`src/rtl/seg_scan_display_ctrl_if.sv`:
```
// Display-side bundle of the scanning 7-segment driver: frame data inputs and
// board-facing scan outputs.
interface seg_scan_display_ctrl_if #(
   parameter int DIGITS = 8
);
   localparam int WW = $clog2(DIGITS);

   logic [4*DIGITS-1:0] data;
   logic [DIGITS-1:0]   dp;
   logic [DIGITS-1:0]   blink;
   logic                lz_en;
   logic [3:0]          bright;
   logic [WW-1:0]       which;
   logic [DIGITS-1:0]   an;
   logic [7:0]          seg;
   logic                frame_done;

   modport master (
      output data, dp, blink, lz_en, bright,
      input  which, an, seg, frame_done
   );

   modport slave (
      input  data, dp, blink, lz_en, bright,
      output which, an, seg, frame_done
   );
endinterface

```
`src/rtl/seg_scan_display_ctrl.sv`:
```
// Multiplexed common-anode 7-segment scanner with per-digit dp/blink, leading-zero
// blanking, 16-level PWM brightness, ghost guard and frame-synchronous input capture.
module seg_scan_display_ctrl #(
   parameter int DIGITS     = 8,
   parameter int DIV_BITS   = 11,
   parameter int GUARD      = 2,
   parameter int BLINK_BITS = 6
) (
   input  logic                   clk,
   input  logic                   rst,
   seg_scan_display_ctrl_if.slave disp_io
);
   localparam int WW = $clog2(DIGITS);

   logic [DIV_BITS-1:0]   cnt_q, cnt_d;
   logic [WW-1:0]         which_q, which_d;
   logic [BLINK_BITS-1:0] frame_cnt_q, frame_cnt_d;
   logic [4*DIGITS-1:0]   data_sh_q, data_sh_d;
   logic [DIGITS-1:0]     dp_sh_q, dp_sh_d;
   logic [DIGITS-1:0]     blink_sh_q, blink_sh_d;
   logic                  lz_en_sh_q, lz_en_sh_d;
   logic [3:0]            bright_sh_q, bright_sh_d;
   logic [7:0]            seg_q, seg_d;
   logic [DIGITS-1:0]     an_q, an_d;
   logic                  frame_done_q, frame_done_d;

   logic                  slot_end_s, frame_wrap_s;
   logic [3:0]            nib_s;
   logic                  dp_bit_s, blink_bit_s, zero_run_s, lz_hit_s, blank_s, lit_s;

   function automatic logic [6:0] hex_font(input logic [3:0] nib);
      logic [6:0] f;
      case (nib)
         4'h0:    f = 7'b0000001;
         4'h1:    f = 7'b1001111;
         4'h2:    f = 7'b0010010;
         4'h3:    f = 7'b0000110;
         4'h4:    f = 7'b1001100;
         4'h5:    f = 7'b0100100;
         4'h6:    f = 7'b0100000;
         4'h7:    f = 7'b0001111;
         4'h8:    f = 7'b0000000;
         4'h9:    f = 7'b0000100;
         4'hA:    f = 7'b0001000;
         4'hB:    f = 7'b1100000;
         4'hC:    f = 7'b0110001;
         4'hD:    f = 7'b1000010;
         4'hE:    f = 7'b0110000;
         4'hF:    f = 7'b0111000;
         default: f = 7'b1111111;
      endcase
      return f;
   endfunction

   // State and registered outputs; async reset blanks the display at once.
   always_ff @(posedge clk or posedge rst) begin
      if (rst) begin
         cnt_q        <= '0;
         which_q      <= '0;
         frame_cnt_q  <= '0;
         data_sh_q    <= '0;
         dp_sh_q      <= '0;
         blink_sh_q   <= '0;
         lz_en_sh_q   <= 1'b0;
         bright_sh_q  <= 4'h0;
         seg_q        <= 8'hFF;
         an_q         <= '1;
         frame_done_q <= 1'b0;
      end else begin
         cnt_q        <= cnt_d;
         which_q      <= which_d;
         frame_cnt_q  <= frame_cnt_d;
         data_sh_q    <= data_sh_d;
         dp_sh_q      <= dp_sh_d;
         blink_sh_q   <= blink_sh_d;
         lz_en_sh_q   <= lz_en_sh_d;
         bright_sh_q  <= bright_sh_d;
         seg_q        <= seg_d;
         an_q         <= an_d;
         frame_done_q <= frame_done_d;
      end
   end

   // Slot/digit advance; inputs are sampled only as the scan wraps so a frame never tears.
   always_comb begin
      cnt_d        = cnt_q + DIV_BITS'(1'b1);
      slot_end_s   = (cnt_q == {DIV_BITS{1'b1}});
      frame_wrap_s = slot_end_s && (which_q == WW'(DIGITS - 1));
      which_d      = which_q;
      frame_cnt_d  = frame_cnt_q;
      data_sh_d    = data_sh_q;
      dp_sh_d      = dp_sh_q;
      blink_sh_d   = blink_sh_q;
      lz_en_sh_d   = lz_en_sh_q;
      bright_sh_d  = bright_sh_q;
      frame_done_d = 1'b0;
      if (frame_wrap_s) begin
         which_d      = '0;
         frame_cnt_d  = frame_cnt_q + BLINK_BITS'(1'b1);
         data_sh_d    = disp_io.data;
         dp_sh_d      = disp_io.dp;
         blink_sh_d   = disp_io.blink;
         lz_en_sh_d   = disp_io.lz_en;
         bright_sh_d  = disp_io.bright;
         frame_done_d = 1'b1;
      end else if (slot_end_s) begin
         which_d = which_q + WW'(1'b1);
      end else begin
         which_d = which_q;
      end
   end

   // Current digit's nibble/flags; zero_run tracks "all digits left of and including i are zero".
   always_comb begin
      nib_s       = 4'h0;
      dp_bit_s    = 1'b0;
      blink_bit_s = 1'b0;
      zero_run_s  = 1'b1;
      lz_hit_s    = 1'b0;
      for (int i = 0; i < DIGITS; i++) begin
         zero_run_s = zero_run_s && (data_sh_q[4*(DIGITS-i)-1 -: 4] == 4'h0);
         if (WW'(i) == which_q) begin
            nib_s       = data_sh_q[4*(DIGITS-i)-1 -: 4];
            dp_bit_s    = dp_sh_q[DIGITS-1-i];
            blink_bit_s = blink_sh_q[DIGITS-1-i];
            lz_hit_s    = zero_run_s && (i != DIGITS - 1);
         end else begin
            lz_hit_s = lz_hit_s;
         end
      end
      blank_s = (blink_bit_s && frame_cnt_q[BLINK_BITS-1]) || (lz_en_sh_q && lz_hit_s);
      lit_s   = (cnt_q >= DIV_BITS'(GUARD)) && (cnt_q[DIV_BITS-1 -: 4] <= bright_sh_q) && !blank_s;
      if (lit_s) begin
         an_d  = ~(DIGITS'(1'b1) << which_q);
         seg_d = {hex_font(nib_s), ~dp_bit_s};
      end else begin
         an_d  = '1;
         seg_d = 8'hFF;
      end
   end

   assign disp_io.which      = which_q;
   assign disp_io.an         = an_q;
   assign disp_io.seg        = seg_q;
   assign disp_io.frame_done = frame_done_q;
endmodule

```
`src/flat_wrapper.sv`:
```
// flat-port wrapper written by rule: the top's interface ports become plain ports
module seg_scan_display_ctrl_flat 
#(
   parameter int DIGITS     = 8,
   parameter int DIV_BITS   = 11,
   parameter int GUARD      = 2,
   parameter int BLINK_BITS = 6
)
  (clk, rst, disp_io_data, disp_io_dp, disp_io_blink, disp_io_lz_en, disp_io_bright, disp_io_which, disp_io_an, disp_io_seg, disp_io_frame_done);
  seg_scan_display_ctrl_if #(.DIGITS(DIGITS)) disp_io_i ();
  input  logic clk;
  input  logic rst;
  input wire logic [$bits(disp_io_i.data)-1:0] disp_io_data;
  input wire logic [$bits(disp_io_i.dp)-1:0] disp_io_dp;
  input wire logic [$bits(disp_io_i.blink)-1:0] disp_io_blink;
  input wire logic [$bits(disp_io_i.lz_en)-1:0] disp_io_lz_en;
  input wire logic [$bits(disp_io_i.bright)-1:0] disp_io_bright;
  output wire logic [$bits(disp_io_i.which)-1:0] disp_io_which;
  output wire logic [$bits(disp_io_i.an)-1:0] disp_io_an;
  output wire logic [$bits(disp_io_i.seg)-1:0] disp_io_seg;
  output wire logic [$bits(disp_io_i.frame_done)-1:0] disp_io_frame_done;
  assign disp_io_i.data = disp_io_data;
  assign disp_io_i.dp = disp_io_dp;
  assign disp_io_i.blink = disp_io_blink;
  assign disp_io_i.lz_en = disp_io_lz_en;
  assign disp_io_i.bright = disp_io_bright;
  assign disp_io_which = disp_io_i.which;
  assign disp_io_an = disp_io_i.an;
  assign disp_io_seg = disp_io_i.seg;
  assign disp_io_frame_done = disp_io_i.frame_done;
  seg_scan_display_ctrl #(.DIGITS(DIGITS), .DIV_BITS(DIV_BITS), .GUARD(GUARD), .BLINK_BITS(BLINK_BITS)) u_core (.clk(clk), .rst(rst), .disp_io(disp_io_i));
endmodule
```
`config.mk`:
```
export PLATFORM = asap7
export DESIGN_NAME = seg_scan_display_ctrl_flat
export DESIGN_NICKNAME = d
export VERILOG_FILES = /design/src/rtl/seg_scan_display_ctrl_if.sv /design/src/rtl/seg_scan_display_ctrl.sv /design/src/flat_wrapper.sv
export SDC_FILE = /design/constraint.sdc
export NUM_CORES = 1
export LEC_CHECK = 0
export BUFFER_PORTS_ARGS = -buffer_cell BUFx2_ASAP7_75t_R
export CAP_MARGIN = 30
export CORE_ASPECT_RATIO = 1.75
export CORE_MARGIN = 2
export CORE_UTILIZATION = 62
export CORNER = BC
export DETAILED_ROUTE_END_ITERATION = 10
export GPL_TIMING_DRIVEN = 1
export PLACE_DENSITY = 0.9
export SYNTH_ARGS = -nofsm -noshare
export SYNTH_HDL_FRONTEND = slang
export SYNTH_SLANG_ARGS = --single-unit
```
`constraint.sdc`:
```
# times in ps, capacitances in fF
create_clock -name clk -period 750 [get_ports clk]
set_input_delay 112.5 -clock clk [delete_from_list [all_inputs] [get_ports clk]]
set_output_delay 112.5 -clock clk [all_outputs]
set_load 2 [all_outputs]
```
# ---- Yosys cells after proc, flatten, opt, wreduce, memory -nomap -nowiden
# Memories as Yosys holds them, arrays and structs flattened.
# Cells that the tools add are included.
dict set report op_classes {
  n_addsub 3
  eq_ne 9
  mux 37
  n_shift 1
  n_mul 0
  bitwise 2
  div_mod_pow 0
  magnitude_cmp 2
  n_reduce_logical 22
}
# cell count
set ops {}
lappend ops {{4-bit two-way mux} 8}
lappend ops {{4-bit zero test} 7}
lappend ops {{1-bit two-way mux} 25}
lappend ops {{8-bit two-way mux} 2}
lappend ops {{3-bit equality test, first input constant} 4}
lappend ops {{11-bit by 1-bit adder with 11-bit output, second input constant} 1}
lappend ops {{11-bit equality test, second input constant} 1}
lappend ops {{11-bit by 2-bit >= comparator with 1-bit output, second input constant} 1}
lappend ops {{1-bit logical AND} 11}
lappend ops {{8-bit inverter} 1}
lappend ops {{1-bit by 3-bit << shifter with 8-bit output, first input constant} 1}
lappend ops {{6-bit by 1-bit adder with 6-bit output, second input constant} 1}
lappend ops {{2-bit by 3-bit equality test with 1-bit output, first input constant} 2}
lappend ops {{3-bit two-way mux} 2}
lappend ops {{4-bit less-or-equal comparator} 1}
lappend ops {{3-bit by 1-bit adder with 3-bit output, second input constant} 1}
lappend ops {{1-bit by 3-bit equality test with 1-bit output, first input constant} 1}
lappend ops {{3-bit equality test, second input constant} 1}
lappend ops {{3-bit zero test} 1}
lappend ops {{2-bit nonzero test} 1}
lappend ops {{1-bit zero test} 1}
lappend ops {{1-bit logical OR} 1}
lappend ops {{1-bit inverter} 1}
dict set report totals {
  latchBits 0
  in_bits 55
  ramBits 0
  n_memories 1
  romBits 112
  elab_cells 88
  regBits 90
  out_inout_bits 20
}
# name depth word_bits rd rd_ports_with_merged_regs wr line
set memory_table {}
lappend memory_table {{(name not given)} 16 7 1 0 0 seg_scan_display_ctrl.sv:33} ;# case (nib)

# ---- Logic depth before layout (Yosys ltp)
# Gate-level depths: netlist of run 1.
dict set report depth {
  ltp_word 14
  ltp_mapped 10
  ltp_nobuf 7
}

# ---- Worst setup path after synthesis of run 1
# Ideal clock, no wire load.
dict set report synth_path {
  path_type {reg-to-reg}
  from {register u_core.cnt_q[0]}
  to {register u_core.frame_cnt_q[5]}
  setup_ps 14.7
  required_time_ps 735.3
  path_buffers 1
  arrival_ps 284.3
  period_less_slack_ps 298.9
  setup_slack_ps 451.1
  stages_incl_launch_ff 9
  cell_sequence {DFFASRHQNx1 OR5x1 OR3x2 OR5x1 OR3x1 BUFx3 OR5x1 OR2x2 XOR2x2}
}
dict set report synth_via {
  elab_chain_len 2
}
# item line
set synth_rtl {}
lappend synth_rtl {{from (decl)} seg_scan_display_ctrl.sv:15} ;# logic [DIV_BITS-1:0] cnt_q, cnt_d;
lappend synth_rtl {{from (signal assigned)} seg_scan_display_ctrl.sv:70} ;# cnt_q <= cnt_d;
lappend synth_rtl {{11-bit equality test} seg_scan_display_ctrl.sv:87} ;# slot_end_s = (cnt_q == {DIV_BITS{1'b1}});
lappend synth_rtl {{1-bit logical AND} seg_scan_display_ctrl.sv:88} ;# frame_wrap_s = slot_end_s && (which_q == WW'(DIGITS - 1));
lappend synth_rtl {{to (signal assigned)} seg_scan_display_ctrl.sv:72} ;# frame_cnt_q <= frame_cnt_d;
lappend synth_rtl {{to (decl)} seg_scan_display_ctrl.sv:17} ;# logic [BLINK_BITS-1:0] frame_cnt_q, frame_cnt_d;
# Every way passes these cells.
# A chain may end at the register's enable or synchronous reset.

# ---- Worst setup path after layout of run 1
dict set report layout_path {
  from {register u_core.cnt_q[0]}
  to {register u_core.data_sh_q[26]}
}
dict set report layout_via {
  elab_chain_len 2
}
# item line
set layout_rtl {}
lappend layout_rtl {{11-bit equality test} seg_scan_display_ctrl.sv:87}
lappend layout_rtl {{1-bit logical AND} seg_scan_display_ctrl.sv:88}
lappend layout_rtl {{to (signal assigned)} seg_scan_display_ctrl.sv:73} ;# data_sh_q <= data_sh_d;
lappend layout_rtl {{to (decl)} seg_scan_display_ctrl.sv:18} ;# logic [4*DIGITS-1:0] data_sh_q, data_sh_d;
# Every way passes these cells.

==> results by stage, run 1 <==
Clock tree:
- Clock-pin slew was measured on the worst setup and hold paths at 19 ps.
- The TritonCTS clock tree is done.
- No sink is reached through more buffers than the 2 on the longest clock path.
- The count of cells resized by post-cts repair is 0.
- The buffer cell driving the clock tree root is BUFx4.
- The depth of the CTS H-tree is 3.
- The count of clock tree sinks is 90.
- The number of buffers created by CTS is 9.
- The hold buffer count at cts is 0.
- Once the clock tree was built, the setup fixing pass inserted 0 buffers.
- The clock insertion delay at the later pin of the skew report is 49 ps.

Logic synthesis:
- Counting every instance in the synthesized netlist gives 427.
- The XOR/XNOR share of the synthesized area is 3.67%.
- The simple-gate area share of the yosys netlist is 22.2%.
- For this run, the number of Yosys warnings is 1.
- Summing the areas of all compound-gate instances in the mapped netlist gives 16.0% of the synthesized area.
- The dominant combinational cell family by area after synthesis is simple AND/OR/NAND/NOR gates.
- Summing every instance area after synthesis gives 65.5 µm².
- The number of synthesized register bits is 90.
- Synthesis instantiated 32 different standard cells from the library.
- The adder-cell area share of the yosys netlist is 0.601%.
- For this run, the register share of the synthesized area comes to 52.1%.
- The average instance in the mapped netlist occupies 0.153 µm².

Setup path:
- The kind of end point of the critical path is a register.
- For the worst setup path, the data arrival time is 436 ps.
- The top fanout value on the critical path is 61.
- The startpoint type of the worst setup path is a register.
- In this run the critical register-to-register path is launched from u_core.cnt_q[0].
- Data on the critical path is required at its endpoint by 784 ps.
- The register-to-register setup slack is 349 ps.
- The endpoint of the lowest-slack register-to-register path is u_core.data_sh_q[26].
- The number of cells on the worst reg-to-reg path is 8.
- The kind of critical path is register to register.

Finish:
- The final net count is 634.
- The sequential standard cell area is 34.1 µm².
- In the final layout, the multi-input gates occupy 27.9 µm².
- The count of fill cells added during filler insertion is 484.
- In the layout the commonest cells are DFFASRHQNx1, TIEHIx1, BUFx2, OA21x2, NAND2x1.
- The share of post-route cells with drive strength above 1 is 37.3%.
- 0 antenna diodes ended up in the layout.
- Compared with the post-synthesis result, the final layout area differs by 19.4%.
- The core utilization of the finished layout is 77.1%.

Route:
- The total number of vias is 4527.
- For this run, design rule violations remaining after detail routing come to 0.
- The pre-antenna-repair detailed-routing pass consisted of 4 iterations.
- After detailed routing, the average wire length per cell comes to 1.91 µm.
- The routed wire length on M4 is 126 µm.
- The M3 wire length is 696 µm.
- The sum of routed wire length over all layers is 1300 µm.
- The post-detailed-route count of antenna-violating nets is 0.
- Using the TritonRoute via totals, the vias-per-cell ratio works out to 6.64.
- In this run, the number of DRC markers left after iteration 0 of detailed routing was 154.
- The detailed router put a total of 414 µm of wire on M2.

GRT:
- Entering global routing, the biggest net connects 69 pins.
- The overall routing resource usage is 7.63%.
- The number of global-route vias before repair came to 4223.
- Summed over all layers, the global routing overflow is 0.
- The global-route wire length before repair is 2060 µm.

Timing:
- The worst path needs 401 ps of the cycle, external delays included.
- Setup violations remaining at the end of the flow were counted as 0.
- Setup repair after global routing left no endpoint under its margin.
- The worst clock skew on the final layout is 3.92 ps.
- The setup total negative slack is 0 ps.
- In this run the tightest slew margin relative to its limit is 46.4%.
- The final worst hold slack is 43.5 ps.
- The hold violation total from the final report was 0.
- Setup slack on the critical path of the routed design comes to 349 ps.
- The transition time at the pin with the least slew margin is 171 ps.
- After layout, the worst path uses 53.5% of the clock period.
- The final max-slew violation count is 0.
- Based on the critical path, the design can be clocked at up to 2490 MHz.

Floorplanning:
- Pin placement for this block handled 75 I/O pins.
- The chip width is 11.8 µm.
- The die extent in y is 17.6 µm.
- The count of standard-cell rows is 49.
- For this configuration, the core starts out at a cell density of 64.6%.
- The core area is 101 µm².
- The full die area is 207 µm².

Power:
- In this run the power density over the cells is 2900 nW/µm².
- IR analysis of the VDD net gives a maximum drop of 1.61 mV.
- The leakage power is 40.8 nW.
- The completed layout was analyzed and its total power is 0.227 mW.

Place:
- Timing analysis after detailed placement gives a worst setup slack of 349 ps.
- The post-detailed-placement half-perimeter wirelength is 986 µm.
- Routability-driven placement finished with a final weighted congestion of 0.584.
- The count of buffers inserted at the top-level ports is 74.

Worst hold path:
- In this run the most critical hold path is launched from u_core.cnt_q[0].
- The endpoint with the worst hold slack is u_core.cnt_q[0].
- The tightest min-delay check is of the register to register type.
- The cell depth of the worst hold path is 0.

Outcome:
- The flow ran to the end, and the final reports show no timing, DRC or antenna violations.

Flow run:
- The max-capacitance violation count is 0.
==> per-stage QoR <==
| stage | instance area [µm²] | std cells |
|---|---|---|
| 2_1_floorplan | 69.4 | 516 |
| 3_3_place_gp | 75.9 | 664 |
| 3_5_place_dp | 75.9 | 664 |
| 4_1_cts | 77.6 | 680 |
| 5_1_grt | 78.3 | 682 |
| 6_report | 78.3 | 682 |
==> cell families (layout without fill, tap and decap cells) <==
kind of cell | Yosys count | count (layout)
buf+inv | 61 | 129
fa+ha+maj | 3 | 3
other cells | 1 | 90
simple gates | 160 | 160
xor+xnor | 15 | 15
flops | 90 | 90
compound gates | 97 | 97
==> power breakdown <==
part,internal (mW),switching [mW],leakage (nW),total (mW)
clock network,0.0468,0.0610,1.29,0.108
logic,0.00557,0.00959,30.2,0.0152
registers,0.104,0,9.32,0.104
==> state kept, by name, summed over array words and instances, names as in the netlist, 3 cells and up <==
| name | flops |
|---|---|
| u_core.disp_io.an | 8 |
| u_core.disp_io.seg | 8 |
| u_core.frame_cnt_q | 6 |
| u_core.dp_sh_q | 8 |
| u_core.data_sh_q | 32 |
| u_core.disp_io.which | 3 |
| u_core.blink_sh_q | 8 |
| u_core.cnt_q | 11 |
| u_core.bright_sh_q | 4 |
==> cell usage after synthesis <==
library cell	number	area [µm²]
BUFx3	4	0.350
TIEHIx1	1	0.0437
OAI21x1	5	0.583
NOR2x1	5	0.437
INVx2	1	0.0583
OA33x2	2	0.292
NAND3x1	1	0.160
BUFx2	22	1.60
AND5x1	1	0.117
OA211x2	7	0.816
AO32x1	1	0.117
NAND2x1	57	4.99
AO221x1	5	0.729
OR5x1	3	0.350
OAI22x1	3	0.437
OR2x2	12	1.05
AO22x1	1	0.131
OA22x2	2	0.292
OR4x1	14	1.43
XOR2x2	9	1.44
XNOR2x2	6	0.962
AND2x2	21	1.84
MAJx2	3	0.394
OR3x1	22	1.92
AND4x1	11	1.12
AND3x1	12	1.05
OR3x2	1	0.102
OA21x2	58	5.92
AO21x1	11	0.962
DFFASRHQNx1	90	34.1
INVx1	34	1.49
AOI21x1	2	0.233
==> routing by layer <==
| layer | vias up | GRT usage [%] | share of wire, % |
|---|---|---|---|
| M4 | 56 | 2.62 | 9.7 |
| M1 | 1665 | - | - |
| M6 | 0 | 0 | 0 |
| M3 | 348 | 16.5 | 53 |
| M5 | 0 | 2.79 | 5.1 |
| M7 | - | 0 | 0 |
| M2 | 2458 | 15.2 | 32 |
==> worst max-delay path: stages, from the launching register on <==
cell	delay (ps)
DFFASRHQNx1	57
OR5x1	45
OR3x2	33
OR5x1	44
OR3x2	73
BUFx3	40
BUFx16f	24
INVx2	22
OA21x2	20
==> area by class of cell <==
cell class / count / area share [%]
Tap cell: 98 / 3.65
Sequential cell: 90 / 43.6
Clock inverter: 3 / 0.354
Inverter: 35 / 1.99
Multi-Input combinational cell: 275 / 35.6
Timing Repair Buffer: 78 / 7.94
Clock buffer: 13 / 1.81
Tie cell: 90 / 5.03
==> how the worst max path moves through the flow <==
| stage | startpoint | endpoint | slack, ps | cells after the start |
|---|---|---|---|---|
| after global routing | u_core.cnt_q[0] | u_core.data_sh_q[26] | 348 | 8 |
| after detailed placement | u_core.cnt_q[0] | u_core.data_sh_q[22] | 349 | 7 |
| after global placement | u_core.cnt_q[0] | u_core.data_sh_q[26] | 358 | 7 |
| after floorplan | rst | u_core.disp_io.an[0] | 385 | 1 |
| after CTS | u_core.cnt_q[0] | u_core.data_sh_q[26] | 343 | 7 |
| final | u_core.cnt_q[0] | u_core.data_sh_q[26] | 349 | 8 |
Power figures use the tool's default switching activity.
==> run 2, diff against run 1 <==
Settings changed: CORE_UTILIZATION 62 to 52, PLACE_DENSITY 0.9 to 0.81.
Clock period 750 ps to 330 ps, I/O delays scaled along.
==> results by stage, run 2 (same netlist as run 1, synthesis figures left out) <==
Outcome:
- The flow ran to the end, and the final reports show no timing, DRC or antenna violations.

Finish:
- Leaving out fill and tap cells, the most frequent cells in the layout are DFFASRHQNx1, TIEHIx1, BUFx2, OA21x2, NAND2x1.
- The register containing the most flip-flops in the final layout is u_core.data_sh_q.
- The multi-input gate area in the final layout is 27.9 µm² (unchanged).
- The final net count is 638 (+0.63%).
- The number of inserted diodes is 0 (unchanged).
- The count of fill cells added during filler insertion is 670 (+38%).
- The share of post-route cells with drive strength above 1 is 37.6% (+0.32 points).
- The number of flip-flops in the largest register was 32 (unchanged).
- The sequential standard cell area came to 34.1 µm² (unchanged).
- The largest registers in the layout are u_core.data_sh_q: 32 flops, u_core.cnt_q: 11 flops.
- The final cell count without fillers was 695 (+1.9%).
- The layout-stage area growth over the synthesis result is 20.4%.

Power:
- The leakage power is 41.8 nW (+2.2%).
- The switching power is 0.153 mW (+120%).
- The relative contribution of sequential cells to total power is 45.2% (-0.7 points).
- The cell area power density is 6640 nW/µm² (+130%).
- The power share of the clock group is 48.5% (+1.1 points).
- The worst vdd rail ir drop is 2.11 mV (+31%).
- The power share of the combinational group is 6.3% (-0.4 points).
- The switching power share of the total is 29.2% (-1.8 points).
- The internal power of the cells is 0.371 mW (+140%).

Place:
- The count of buffers inserted at the top-level ports is 74 (unchanged).
- The placer congestion estimate is 0.561 (-3.9%).
- The post-detailed-placement half-perimeter wirelength was 996 µm (+1.1%).
- The placed instance count is 680 (+2.4%).

GRT:
- The pin count of the biggest net entering global routing came to 71 (+2.9%).
- The overall routing resource usage is 6.71% (-0.92 points).
- The M4 layer usage reported by global route is 2.31% (-0.31 points).
- The number of global-route vias before repair came to 4159 (-1.5%).
- The total overflow reported by the global router is 0 (unchanged).
- The M3 layer usage reported by global route is 13.8% (-2.7 points).
- The global-route wire length before repair is 2060 µm (about the same).
- The M2 track utilization from global routing came to 13.6% (-1.7 points).
- The highest-utilization routing layer at the global route stage is M3.

Setup path:
- The endpoint arrival time on the critical path is 363 ps (-73 ps).
- The top fanout value on the critical path is 70 (+15%).
- In this run the critical register-to-register path is captured at u_core.data_sh_q[12].
- The required arrival time at the worst endpoint was 365 ps (-420 ps).
- The worst setup path is of the register to register kind.
- The number of cells on the worst reg-to-reg path is 7 (-1).
- The register-to-register setup slack is 2 ps (-347 ps).
- The start of the worst register-to-register path is u_core.cnt_q[1].
- STA classifies the critical path endpoint as a register.
- The startpoint type of the worst setup path is a register.

Route:
- The post-detailed-route count of antenna-violating nets came to 0 (unchanged).
- The number of DRC markers after the initial detailed-route iteration is 187 (+21%).
- The average detailed-routed wire length per instance is 1.86 µm (-2.8%).
- The ratio of routed vias to standard cells was 6.43 (-3.1%).
- The total number of vias is 4472 (-1.2%).
- The total iterations of the first detailed-routing run was 3 (-1).
- The DRC violations left is 0 (unchanged).
- The sum of routed wire length over all layers is 1290 µm (-1.0%).

Timing:
- The final-report setup violation count came to 0 (unchanged).
- The achievable clock frequency came to 3050 MHz (+22%).
- The shortest period the worst path allows is 328 ps (-73.0 ps).
- The final max-slew violation count is 0 (unchanged).
- The normalized max-slew margin was 55.8% (+9.4 points).
- The final worst hold slack was 12.0 ps (-31.6 ps).
- The share of the clock period used by the worst path after layout is 99.4% (+46 points).
- The worst clock skew on the final layout is 3.19 ps (-0.734 ps).
- The transition time at the pin with the least slew margin is 141 ps (-30.0 ps).
- The setup total negative slack came to 0 ps (unchanged).
- The hold violation total from the final report is 0 (unchanged).
- Setup repair after global routing left no endpoint under its margin.

Flow run:
- The max-capacitance violation count is 0 (unchanged).

Clock tree:
- The buffer cell driving the clock tree root is BUFx4.
- TritonCTS built the clock tree.
- The count of clock tree sinks is 90 (unchanged).
- The clock edge transition at the registers on the reported setup and hold paths is 19 ps (about the same).
- The hold buffer count at cts came to 0 (unchanged).
- The count of cells resized by post-cts repair is 0 (unchanged).
- The clock insertion delay at the later pin of the skew report is 48 ps (about the same).
- The depth of the CTS H-tree came to 3 (unchanged).
- The number of buffers between clock root and the deepest sink is 2 (unchanged).
- The buffer count from post-CTS setup fixing is 0 (unchanged).
- The number of buffers created by CTS is 9 (unchanged).

Floorplanning:
- The chip width is 12.5 µm (+6.1%).
- The full die area is 235 µm² (+14%).
- The core area is 123 µm² (+21%).
- The I/O pin count is 75 (unchanged).
- The count of standard-cell rows is 54 (+10%).
- The starting density of the core came to 53.4% (-11 points).
- The die extent in y is 18.9 µm (+7.1%).

Worst hold path:
- The min-delay analysis places its worst path in the category input pin to register.
- The worst hold path startpoint is disp_io_data[23].
- The cell depth of the worst hold path is 2 (+2).
- The worst hold path terminates at u_core.data_sh_q[23].
-- run 2: per-stage QoR --
| stage | area [µm²] | utilization, % | power [mW] | setup slack (ps) |
|---|---|---|---|---|
| after global placement | 77.2 | 62.8 | 0.277 | 33.6 |
| final | 78.9 | 64.2 | 0.524 | 1.91 |
| after detailed placement | 77.2 | 62.8 | 0.277 | 30.5 |
| after global routing | 78.9 | 64.2 | 0.541 | 9.16 |
| after CTS | 78.9 | 64.2 | 0.525 | 27.3 |
| after floorplan | 69.4 | - | 0.261 | 27.5 |
-- run 2: routing by layer --
layer / wire length (µm) / vias to the layer above
M1: - / 1672
M2: 435 / 2501
M3: 672 / 250
M4: 111 / 49
M5: 70 / 0
M6: 0 / 0
M7: 0 / -
-- run 2: worst max-delay path by stage --
| stage | from | to | slack [ps] | depth (start not counted) |
|---|---|---|---|---|
| floorplan | rst | u_core.disp_io.an[0] | 28 | 1 |
| global placement | u_core.disp_io.which[0] | u_core.disp_io.seg[2] | 34 | 7 |
| detailed placement | u_core.cnt_q[1] | u_core.blink_sh_q[0] | 30 | 7 |
| CTS | u_core.disp_io.which[0] | u_core.disp_io.seg[2] | 27 | 7 |
| global route | u_core.cnt_q[1] | u_core.data_sh_q[26] | 9 | 7 |
| finish | u_core.cnt_q[1] | u_core.data_sh_q[12] | 2 | 7 |
-- run 2: final cells by class --
type	instances	share of cell area, %
Clock buffer	14	2.09
Clock inverter	1	0.111
Inverter	35	1.98
Multi-Input combinational cell	275	35.4
Sequential cell	90	43.2
Tap cell	108	3.99
Tie cell	90	4.99
Timing Repair Buffer	82	8.24
-- run 2: worst max-delay path, stage by stage (launching register included) --
cell and delay, ps:
DFFASRHQNx1 56, OR5x1 41, OR3x2 33, OR5x1 44, OR3x2 34, BUFx24 25
NAND2x1 24, OA21x2 19
-- run 2: power by group through the flow --
stage | clock [mW] | sequential, mW | combinational (mW)
after CTS | 0.255 | 0.237 | 0.0326
final | 0.254 | 0.237 | 0.0331
after global routing | 0.269 | 0.237 | 0.0353
after global placement | 0 | 0.245 | 0.0323
after floorplan | 0 | 0.245 | 0.0160
after detailed placement | 0 | 0.245 | 0.0326
==> run 3, diff against run 2 <==
Settings changed: CORE_UTILIZATION 52 to 35, PLACE_DENSITY 0.81 to 0.6.
==> results by stage, run 3 (same netlist as run 1, synthesis figures left out) <==
Finish:
- The share of post-route cells with drive strength above 1 came to 37.9% (+0.21 points).
- The register containing the most flip-flops in the final layout is u_core.data_sh_q.
- In the layout the commonest cells are DFFASRHQNx1, TIEHIx1, BUFx2, OA21x2, NAND2x1.
- The number of flip-flops in the largest register is 32 (unchanged).
- Compared with the post-synthesis result, the final layout area differs by 21.4%.
- The largest registers in the layout are u_core.data_sh_q: 32 flops, u_core.cnt_q: 11 flops.
- The count of fill cells added during filler insertion is 972 (+45%).
- The final net count was 639 (+0.16%).
- The number of inserted diodes is 0 (unchanged).
- The cell area after layout was 79.5 µm² (+0.81%).

Floorplanning:
- The starting density of the core came to 35.8% (-18 points).
- The chip width was 14.3 µm (+15%).
- The die extent in y is 22.1 µm (+17%).
- The count of standard-cell rows came to 66 (+22%).
- The full die area is 317 µm² (+35%).
- The I/O pin count is 75 (unchanged).
- The core area is 183 µm² (+49%).

Route:
- The post-detailed-route count of antenna-violating nets is 0 (unchanged).
- The total iterations of the first detailed-routing run came to 4 (+1).
- The ratio of routed vias to standard cells is 6.11 (-5.0%).
- The total number of vias is 4406 (-1.5%).
- The DRC violations left is 0 (unchanged).
- The routed length on M2 was 489 µm (+12%).
- The number of DRC markers after the initial detailed-route iteration came to 126 (-33%).
- The sum of routed wire length over all layers was 1410 µm (+8.8%).
- The average detailed-routed wire length per instance was 1.95 µm (+4.9%).
- The M3 wire length is 717 µm (+6.7%).
- The routed wire length on M4 was 103 µm (-7.2%).

Setup path:
- The count of buffering cells on the critical path with inverters included is 2 (+1).
- The top fanout value on the critical path was 62 (-11%).
- The endpoint arrival time on the critical path is 364 ps (about the same).
- STA classifies the critical path endpoint as a register.
- Walking the worst path, the cells encountered are OR5x1 -> OR3x2 -> OR5x1 -> OR3x2 -> BUFx6f -> INVx2 -> OA21x2.
- The register-to-register setup slack came to 3 ps (about the same).
- The slowest library cell on the worst path is DFFASRHQNx1.
- The kind of cell with the highest combined delay on the critical path is simple AND/OR/NAND/NOR gates.
- The kind of critical path is register to register.
- The delay of the slowest cell on the worst path is 57 ps (about the same).
- The required arrival time at the worst endpoint is 366 ps (+2 ps).
- The worst setup path is launched from a register.

Power:
- The relative contribution of sequential cells to total power was 45.9% (+0.7 points).
- The switching power is 0.174 mW (+14%).
- The total power of the final layout came to 0.516 mW (-1.6%).
- The power share of the clock group was 47.7% (-0.8 points).
- The worst vdd rail ir drop was 1.98 mV (-6.0%).
- The cell area power density is 6480 nW/µm² (-2.4%).
- The power share of the combinational group is 6.4% (about the same).
- The leakage power was 41.0 nW (-1.9%).
- The internal power of the cells was 0.341 mW (-8.0%).
- The switching power share of the total was 33.8% (+4.6 points).

Timing:
- The transition time at the pin with the least slew margin came to 131 ps (-9.93 ps).
- The worst clock skew on the final layout came to 4.07 ps (+0.878 ps).
- The final-report setup violation count was 0 (unchanged).
- Setup repair after global routing left no endpoint under its margin.
- The hold violation total from the final report is 0 (unchanged).
- The final worst hold slack came to 9.80 ps (-2.15 ps).
- The normalized max-slew margin is 58.9% (+3.1 points).
- The share of the clock period used by the worst path after layout came to 99.2% (-0.24 points).
- The shortest period the worst path allows is 327 ps (-0.787 ps).
- The worst path setup slack after routing is 2.70 ps (+0.787 ps).
- The achievable clock frequency came to 3060 MHz (+0.24%).
- The final max-slew violation count is 0 (unchanged).
- The setup total negative slack is 0 ps (unchanged).

Clock tree:
- TritonCTS built the clock tree.
- The clock insertion delay at the later pin of the skew report was 51 ps (+3 ps).
- The count of cells resized by post-cts repair is 0 (unchanged).
- The depth of the CTS H-tree came to 3 (unchanged).
- The clock edge transition at the registers on the reported setup and hold paths is 22 ps (+2 ps).
- The number of buffers between clock root and the deepest sink was 2 (unchanged).
- The count of clock tree sinks is 90 (unchanged).
- The hold buffer count at cts is 0 (unchanged).
- The number of buffers created by CTS is 9 (unchanged).
- The buffer cell driving the clock tree root is BUFx4.

Place:
- The minimum setup slack after placement is 16.5 ps (-14.0 ps).
- The post-placement cell area is 77.6 µm² (+0.53%).
- The count of buffers inserted at the top-level ports was 74 (unchanged).
- The placer congestion estimate came to 0.602 (+7.3%).
- The post-detailed-placement half-perimeter wirelength was 1100 µm (+11%).

GRT:
- The number of global-route vias before repair came to 4245 (+2.1%).
- The global-route wire length before repair came to 2180 µm (+5.5%).
- The total overflow reported by the global router came to 0 (unchanged).
- The overall routing resource usage was 5.40% (-1.3 points).
- The pin count of the biggest net entering global routing is 63 (-11%).

Outcome:
- The flow ran to the end, and the final reports show no timing, DRC or antenna violations.

Flow run:
- The max-capacitance violation count is 0 (unchanged).

Worst hold path:
- The worst min-delay path category is input pin to register.
==> run 3: changes by cell type in the layout (fill, tap and decap cells not counted), sizes merged <==
| cell | delta |
|---|---|
| BUF | -3 |
| CKINVDC | +1 |
| INV | +4 |
==> run 3: layout make-up <==
class,count,area (µm²),share of cell area [%]
sequential,90,34.1,42.9
multi-input combinational,275,27.9,35.1
timing repair buffer,83,6.30,7.92
tie,90,3.94,4.95
tap,132,3.85,4.84
inverter,35,1.56,1.96
clock buffer,10,1.09,1.37
clock inverter,6,0.787,0.990
==> run 3: metrics by stage <==
| step | cells | utilization [%] |
|---|---|---|
| after global routing | 721 | 43.5 |
| after global placement | 704 | 42.4 |
| after floorplan | 516 | - |
| final | 721 | 43.5 |
| after CTS | 720 | 43.5 |
| after detailed placement | 704 | 42.4 |
==> run 3: worst paths after layout <==
check / start / end / depth (start not counted)
worst max-delay path: u_core.cnt_q[1] / u_core.data_sh_q[6] / 7
worst min-delay path: disp_io_data[23] / u_core.data_sh_q[23] / 2
worst max register to register: u_core.cnt_q[1] / u_core.data_sh_q[6] / 7
worst min register to register: u_core.bright_sh_q[2] / u_core.bright_sh_q[2] / 2
max in group asynchronous: rst / u_core.blink_sh_q[3] / 3
min in group asynchronous: rst / u_core.dp_sh_q[7] / 2
==> run 3: power by group through the flow <==
stage,Combinational [mW],Clock (mW),Sequential (mW)
after floorplan,0.0160,0,0.245
after global routing,0.0359,0.263,0.237
after detailed placement,0.0332,0,0.245
after global placement,0.0330,0,0.245
after CTS,0.0333,0.251,0.237
final,0.0332,0.246,0.237
==> run 3: routing by layer <==
metal | vias up | share of wire (%) | global-route usage [%]
M7 | - | 0.78 | 0.322
M5 | 6 | 5.8 | 2.59
M4 | 58 | 7.3 | 1.88
M2 | 2419 | 35 | 10.3
M3 | 242 | 51 | 11.4
M1 | 1675 | - | -
M6 | 6 | 0.071 | 0
==> run 3: what timing repair did <==
action	4_1_cts	5_1_grt
setup buffers	0	1
endpoints found under the setup margin	0	1
hold endpoints to repair	0	0
